<file path="src/rtl/config_chain_loader.sv">
// config_chain_loader
//   Loads a CHAIN_LEN-bit configuration image into a daisy-chained DSP
//   configuration cell. The image arrives as WORD_W-bit words over a
//   valid/ready handshake. Each word is shifted into the chain head one bit
//   per enabled cycle, bit 0 first. While shifting, the bits leaving the
//   chain tail are captured into rb_data, so that after a full load rb_data
//   holds the previous chain contents.
//
//   State table:
//     IDLE  | waiting for start; no handshake, chain held
//     FETCH | word_ready high; waiting for the next image word
//     SHIFT | configuration_enable high; one bit per cycle into the chain
//     DONE  | one-cycle done pulse, then back to IDLE
//
// Ports:
//   clk, rst                     rise-edge clock, async active-high reset
//   start, abort                 load control
//   word_in, word_valid          image word stream
//   word_ready                   word accepted on this cycle
//   configuration_input/_enable  serial data and shift enable to the chain
//   configuration_output         serial data from the chain tail
//   busy, done, aborted          status (done/aborted are one-cycle pulses)
//   rb_data                      captured readback image
module config_chain_loader #(
  parameter int CHAIN_LEN = 16,
  parameter int WORD_W    = 8
) (
  input  logic                 clk,
  input  logic                 rst,
  input  logic                 start,
  input  logic                 abort,
  input  logic [WORD_W-1:0]    word_in,
  input  logic                 word_valid,
  output logic                 word_ready,
  output logic                 configuration_input,
  output logic                 configuration_enable,
  input  logic                 configuration_output,
  output logic                 busy,
  output logic                 done,
  output logic                 aborted,
  output logic [CHAIN_LEN-1:0] rb_data
);

  localparam int NUM_WORDS = (CHAIN_LEN + WORD_W - 1) / WORD_W;
  localparam int LAST_BITS = CHAIN_LEN - (NUM_WORDS - 1) * WORD_W;
  localparam int CW        = $clog2(CHAIN_LEN + 1);
  localparam int BW        = $clog2(WORD_W + 1);
  localparam int WCW       = $clog2(NUM_WORDS + 1);

  typedef enum logic [1:0] {IDLE, FETCH, SHIFT, DONE} state_t;

  state_t                state_q, state_d;
  logic [CW-1:0]         count_q, count_d;
  logic [BW-1:0]         bits_q, bits_d;
  logic [WCW-1:0]        wcnt_q, wcnt_d;
  logic [WORD_W-1:0]     wbuf_q, wbuf_d;
  logic [CHAIN_LEN-1:0]  rb_q, rb_d;
  logic                  abort_take;

  logic word_ready_q, cfg_in_q, cfg_en_q, busy_q, done_q, aborted_q;

  always_comb begin
    state_d    = state_q;
    count_d    = count_q;
    bits_d     = bits_q;
    wcnt_d     = wcnt_q;
    wbuf_d     = wbuf_q;
    rb_d       = rb_q;
    abort_take = 1'b0;

    if (state_q != IDLE && abort) begin
      state_d    = IDLE;
      abort_take = 1'b1;
    end

    case (state_q)
      IDLE: begin
        if (start && !abort) begin
          rb_d    = '0;
          count_d = '0;
          wcnt_d  = '0;
          state_d = FETCH;
        end
      end
      FETCH: begin
        if (!abort && word_valid) begin
          wbuf_d  = word_in;
          // Only the final word can be short; padding bits are never shifted.
          bits_d  = (wcnt_q == WCW'(NUM_WORDS - 1)) ? BW'(LAST_BITS) : BW'(WORD_W);
          wcnt_d  = wcnt_q + 1'b1;
          state_d = SHIFT;
        end
      end
      SHIFT: begin
        // The chain sees enable high on this edge even when abort wins the
        // state transition, so the capture and bookkeeping still happen.
        // rb_data is cleared at start and each index is written once.
        rb_d    = rb_q | (CHAIN_LEN'(configuration_output) << count_q);
        wbuf_d  = wbuf_q >> 1;
        count_d = count_q + 1'b1;
        bits_d  = bits_q - 1'b1;
        if (!abort && bits_q == BW'(1)) begin
          state_d = (count_d == CW'(CHAIN_LEN)) ? DONE : FETCH;
        end
      end
      DONE: begin
        if (!abort) state_d = IDLE;
      end
      default: state_d = IDLE;
    endcase
  end

  always_ff @(posedge clk or posedge rst) begin
    if (rst) begin
      state_q      <= IDLE;
      count_q      <= '0;
      bits_q       <= '0;
      wcnt_q       <= '0;
      wbuf_q       <= '0;
      rb_q         <= '0;
      word_ready_q <= 1'b0;
      cfg_in_q     <= 1'b0;
      cfg_en_q     <= 1'b0;
      busy_q       <= 1'b0;
      done_q       <= 1'b0;
      aborted_q    <= 1'b0;
    end else begin
      state_q      <= state_d;
      count_q      <= count_d;
      bits_q       <= bits_d;
      wcnt_q       <= wcnt_d;
      wbuf_q       <= wbuf_d;
      rb_q         <= rb_d;
      // Outputs are registered from the next state so they line up with it.
      word_ready_q <= (state_d == FETCH);
      cfg_en_q     <= (state_d == SHIFT);
      cfg_in_q     <= (state_d == SHIFT) ? wbuf_d[0] : 1'b0;
      busy_q       <= (state_d != IDLE);
      done_q       <= (state_d == DONE);
      aborted_q    <= abort_take;
    end
  end

  assign word_ready           = word_ready_q;
  assign configuration_input  = cfg_in_q;
  assign configuration_enable = cfg_en_q;
  assign busy                 = busy_q;
  assign done                 = done_q;
  assign aborted              = aborted_q;
  assign rb_data              = rb_q;

endmodule

</file>
<file path="config.mk">
export PLATFORM = ihp-sg13g2
export DESIGN_NAME = config_chain_loader
export DESIGN_NICKNAME = d
export VERILOG_FILES = /design/src/rtl/config_chain_loader.sv
export SDC_FILE = /design/constraint.sdc
export NUM_CORES = 1
export LEC_CHECK = 0
export ABC_AREA = 0
export ABC_CLOCK_PERIOD_IN_PS = 1300
export BUFFER_PORTS_ARGS = -buffer_cell sg13g2_buf_2
export CAP_MARGIN = 20
export CORE_MARGIN = 22
export CORE_UTILIZATION = 54
export CTS_CLUSTER_SIZE = 4
export DETAILED_ROUTE_END_ITERATION = 8
export PLACE_DENSITY = 0.8
export SYNTH_ARGS = -nofsm -noshare
export SYNTH_HDL_FRONTEND = slang
export SYNTH_SLANG_ARGS = --single-unit
</file>
<file path="constraint.sdc">
create_clock -name clk -period 1.3 [get_ports clk]
set_input_delay 0.26 -clock clk [delete_from_list [all_inputs] [get_ports clk]]
set_output_delay 0.26 -clock clk [all_outputs]
set_load 0.05 [all_outputs]
</file>
## Yosys cells after proc, flatten, opt, wreduce, memory -nomap -nowiden

Index checks and enable logic that the tools add are counted.

| cells by class | value |
|---|---|
| $add $sub $neg | 2 |
| multipliers | 0 |
| div/mod/pow operators | 0 |
| order comparisons | 0 |
| equality and inequality tests | 10 |
| shift operators | 1 |
| muxes and demuxes | 17 |
| bitwise operators | 1 |
| reductions and logical operators | 12 |

Operators with widths:

| cell | count |
|---|---|
| $pmux 16 s2 | 1 |
| $mux 16 | 1 |
| $or 16x16->16 | 1 |
| $pmux 8 s2 | 1 |
| $shl 1x5->16 | 1 |
| $mux 2 | 6 |
| $pmux 5 s2 | 1 |
| $eq 2x2->1 const B | 4 |
| $mux 8 | 1 |
| $pmux 2 s4 | 1 |
| $pmux 4 s2 | 1 |
| $reduce_bool 2->1 | 4 |
| $add 5x1->5 const B | 1 |
| $eq 5x5->1 const B | 1 |
| $mux 5 | 1 |
| $eq 2x1->1 const B | 2 |
| $eq 4x1->1 const B | 1 |
| $logic_and 1x1->1 | 4 |
| $mux 4 | 1 |
| $ne 2x2->1 const B | 2 |
| $reduce_and 2->1 | 2 |
| $sub 4x1->4 const B | 1 |
| $logic_not 2->1 | 1 |
| $mux 1 | 2 |
| $logic_not 1->1 | 1 |

| word-level totals | value |
|---|---|
| flip-flop bits (word level) | 41 |
| bits in latches | 0 |
| RAM bits | 0 |
| ROM bits | 0 |
| bits of input ports | 14 |
| logic and storage cells | 55 |
| memories | 0 |

## Logic depth before layout (Yosys ltp)

| depth | value |
|---|---|
| depth after elaboration | 7 |
| gate-level depth with buffers | 6 |

## Worst setup path after synthesis

Ideal clock, no wire load.

| timing | value |
|---|---|
| kind | in2reg |
| start point | input port abort |
| end point | register cfg_in_q, in the netlist configuration_input |
| library setup time | 0.139 ns |
| arrival | 0.765 ns |
| path slack | 0.396 ns |
| stages | 5 |
| buffers on the path | 1 |
| path through | nand2b_1 > or2_1 > buf_2 > nand3_1 > a221oi_1 |

| on the way | value |
|---|---|
| cells in the longest elaborated chain, start to end | 6 |
| elaborated cells on any way between the ends | 15 |
| classes of those cells | eq/ne (1); mux (9); reduce/logical (5) |

RTL lines:

| element | line | source |
|---|---|---|
| start, declared | 31 | `input logic abort,` |
| $logic_and 1x1->1 / $logic_not 1->1 (equally long branches) | - |  |
| $mux 2, or another cell as far along | 71 | `if (state_q != IDLE && abort) begin` |
| $mux 2 (on tied branches) | - |  |
| $pmux 2 s4 | 76 | `case (state_q)` |
| $eq 2x2->1 | 137 | `cfg_in_q <= (state_d == SHIFT) ? wbuf_d[0] : 1'b0;` |
| $mux 1 * | 137 |  |
| end signal, assigned | 137 |  |
| end, declared | 60 | `logic word_ready_q, cfg_in_q, cfg_en_q, busy_q, done_q, aborted_q;` |

Every way passes the cells marked *; elsewhere a longest branch is shown, timed or not. The select of a mux whose other input is x is not followed.
A chain may end at the register's enable or synchronous reset.

## Final worst setup path

| timing | value |
|---|---|
| start point | register state_q[1] |
| end point | register cfg_in_q, in the netlist configuration_input |

| on the way | value |
|---|---|
| cells in the longest elaborated chain, start to end | 7 |
| elaborated cells on any way between the ends | 15 |
| classes of those cells | eq/ne (4); mux (8); reduce/logical (3) |

RTL lines:

| element | line | source |
|---|---|---|
| start, declared | 52 | `state_t state_q, state_d;` |
| start signal, assigned | 128 | `state_q <= state_d;` |
| $reduce_bool 2->1 | 71 |  |
| $logic_and 1x1->1 | 71 |  |
| $mux 2 | 71 |  |
| $mux 2 (on tied branches) | - |  |
| $pmux 2 s4 | 76 |  |
| $eq 2x2->1 | 137 |  |
| $mux 1 * | 137 |  |

Every way passes the cells marked *; elsewhere a longest branch is shown, timed or not.

==> implementation parameters <==
Parameter                              Value

Cells and area
  Final Util ... 64.9%
  Number of antenna repair diodes ... 0
  Post-Layout Inst Area ... 3770 um^2
  Share of post-route cells with drive strength above 1 ... 22.6%
  Area added between synthesis and finish ... 17.1%
  Fin nets ... 244
  Filler cell count ... 303

CTS
  Deepest clock path buffer count ... 2
  Cts bufs inserted ... 9
  Post-CTS setup buffers ... 0
  Clock-pin slew on the worst setup and hold paths ... 0.04 ns
  Post-cts repair resize count ... 0
  H-tree depth ... 3
  Insertion delay of the later-clocked pin in the worst-skew pair ... 0.23 ns
  Clock tree from TritonCTS ... built
  Clock root buffer ... buf_4
  Hold bufs inserted after CTS ... 0
  CTS Sinks ... 41

STA
  Final period utilization ... 81.8%
  Finish-stage setup viols ... 0
  Count of endpoints failing hold in the final timing report ... 0
  Fin. max-slew vios ... 0
  Total Negative Setup Slacks ... 0 ns
  Minimum hold slack ... 0.217 ns
  Upper clock frequency limit ... 941 MHz
  Max-fanout violation count ... 0
  Final critical delay including setup and external delays ... 1.06 ns
  Worst clock skew ... 0.00578 ns
  Slew at the pin with the worst max-slew slack ... 0.298 ns
  Worst relative slew slack ... 88.1%
  Setup repair after global routing missed its margin ... false

Worst setup path
  CP Max Fanout ... 8
  Critical Path RT ... 1.38 ns
  Critical path type ... reg2reg
  CP Data Arrival Time ... 1.15 ns
  Worst-case register-to-register setup slack ... 0.24 ns
  Depth of the worst register-to-register path ... 4
  Worst setup SP type ... register
  Endpoint of the most critical register-to-register path ... configuration_input
  Kind of end point of the critical path ... register
  RR Startpoint ... state_q[1]

Global route
  First-pass GRT wire length ... 8850 um
  Overall routing resource usage ... 5.61%
  Overflow left after global routing ... 0
  Antenna violations before repair ... 0
  Vias in the first global route ... 1441
  Pin count of the biggest net entering global routing ... 9

Floorplan
  Area of the die ... 14700 um^2
  Number of tap instances ... 0
  Standard-cell rows ... 20
  Area inside the core boundary ... 5810 um^2
  Die Y-Extent ... 121 um
  Number of ports placed on the die boundary ... 36
  Chip width ... 121 um
  Initial Util ... 55.4%

Logic synthesis
  Post-synthesis instance total ... 176
  Yosys synthesis warning count ... 1
  Sequential share of the synthesized area ... 62.4%
  Number of flip-flops and latches in the synthesized netlist ... 41
  Post-Syn Area ... 3220 um^2
  Net count after synthesis ... 190
  Number of library cell types mapped by synthesis ... 27
  Average footprint of a synthesized cell ... 18.3 um^2

Drt
  Detail Route Antenna Nets ... 0
  Routed wire per std cell ... 23.4 um
  Sum of Metal4 wire segment lengths after detailed routing ... 127 um
  Count of routing violations after the opening detailed-route iteration ... 86
  Vias after detailed routing ... 1378
  Total routed wirelength ... 5490 um
  DRT Metal2 WL ... 2990 um
  Routed wire length on Metal3 ... 2380 um
  Count of TritonRoute iterations in the first routing pass ... 4
  Via density per instance ... 5.86
  Number of remaining DRC errors ... 0

Min path
  Beginning of the worst hold path ... word_in[7]
  Depth of the worst hold-timing path ... 3
  Hold worst-path end ... wbuf_q[7]
  HP Class ... in2reg

Place
  Routability congestion estimate ... 0.497
  # port buffers ... 35
  DP HPWL ... 4320 um
  Instance area at placement ... 3600 um^2

Run
  Count of max-cap constraint violations ... 0

Power
  Total leakage power ... 144 nW
  Power per cell area ... 790 nW/um^2
  Peak supply drop ... 4.99 mV

Outcome
  Status ... finished, final reports clean
-- cells by family after synthesis --
group	synth area share (%)
buf+inv	4.85
flops	62.4
simple gates	17.3
xor+xnor	0.903
compound gates	14.5
-- worst max-delay path, cell delays in order (launching register included) --
cell and delay, ns:
dfrbpq_1 0.26, nand2b_1 0.22, nor2_1 0.10, o21ai_1 0.16
a221oi_1 0.18
-- flip-flops by register name (all words and copies together), names as in the netlist --
signal / flops
aborted: 1
bits_q: 4
busy: 1
configuration_enable: 1
configuration_input: 1
count_q: 5
done: 1
rb_data: 16
state_q: 2
wbuf_q: 8
word_ready: 1
-- how the worst max path moves through the flow --
stage                from                  end  slack (ns)  cells after the start
5_1_grt        state_q[1]            wbuf_q[2]        0.11                      4
3_5_place_dp        abort            wbuf_q[2]        0.16                      5
2_1_floorplan         rst              aborted        0.12                      1
6_report       state_q[1]  configuration_input        0.24                      4
4_1_cts        state_q[1]  configuration_input        0.22                      4
3_3_place_gp        abort            wbuf_q[1]        0.20                      5
-- cell type report --
cell class / instances / area [um^2] / share of cell area, %
sequential: 41 / 2010 / 53.3
multi-input combinational: 111 / 1050 / 27.9
timing repair buffer: 48 / 432 / 11.5
clock buffer: 9 / 131 / 3.47
inverter: 19 / 105 / 2.79
clock inverter: 7 / 38.1 / 1.01
-- power by group --
part	switching, W	internal [W]
Clock	0.000292	0.000270
Sequential	0.0000977	0.00198
Combinational	0.000198	0.000134
Total	0.000588	0.00239
-- stage by stage --
step,instances,worst slack [ns],power [W]
2_1_floorplan,176,0.118,0.00232
3_3_place_gp,219,0.199,0.00243
3_5_place_dp,219,0.157,0.00244
4_1_cts,235,0.224,0.00299
5_1_grt,235,0.112,0.00310
6_report,235,0.237,0.00298
-- synthesized netlist by cell type (all sizes together) --
master / n / area [um^2]
a21o: 4 / 50.8
a21oi: 3 / 27.2
a221oi: 1 / 14.5
a22oi: 11 / 119
and2: 2 / 18.1
and3: 2 / 25.4
buf: 5 / 50.8
dfrbpq: 41 / 2010
inv: 19 / 105
nand2: 20 / 149
nand2b: 8 / 72.6
nand3: 7 / 63.5
nand3b: 1 / 12.7
nor2: 9 / 72.6
nor2b: 4 / 36.3
nor3: 3 / 34.5
nor4: 2 / 32.7
o21ai: 28 / 254
or2: 3 / 27.2
or3: 1 / 12.7
xnor2: 2 / 29.0
-- cell usage in the layout, fill, tap and decap left out, drive strengths merged --
master / Yosys / final
a21o: 4 / 4
a21oi: 3 / 3
a221oi: 1 / 1
a22oi: 11 / 11
and2: 2 / 2
and3: 2 / 2
buf: 5 / 57
dfrbpq: 41 / 41
inv: 19 / 26
nand2: 20 / 20
nand2b: 8 / 8
nand3: 7 / 7
nand3b: 1 / 1
nor2: 9 / 9
nor2b: 4 / 4
nor3: 3 / 3
nor4: 2 / 2
o21ai: 28 / 28
or2: 3 / 3
or3: 1 / 1
xnor2: 2 / 2
-- per-layer routing --
| metal | vias to the layer above | global-route usage [%] | share of wire [%] |
|---|---|---|---|
| Metal3 | 35 | 8.28 | 43 |
| Metal4 | 0 | 0 | 2.3 |
| Metal1 | 743 | - | - |
| Metal5 | - | 0 | 0 |
| Metal2 | 600 | 15.1 | 54 |
Note: power is estimated with default switching activity, not from simulation.
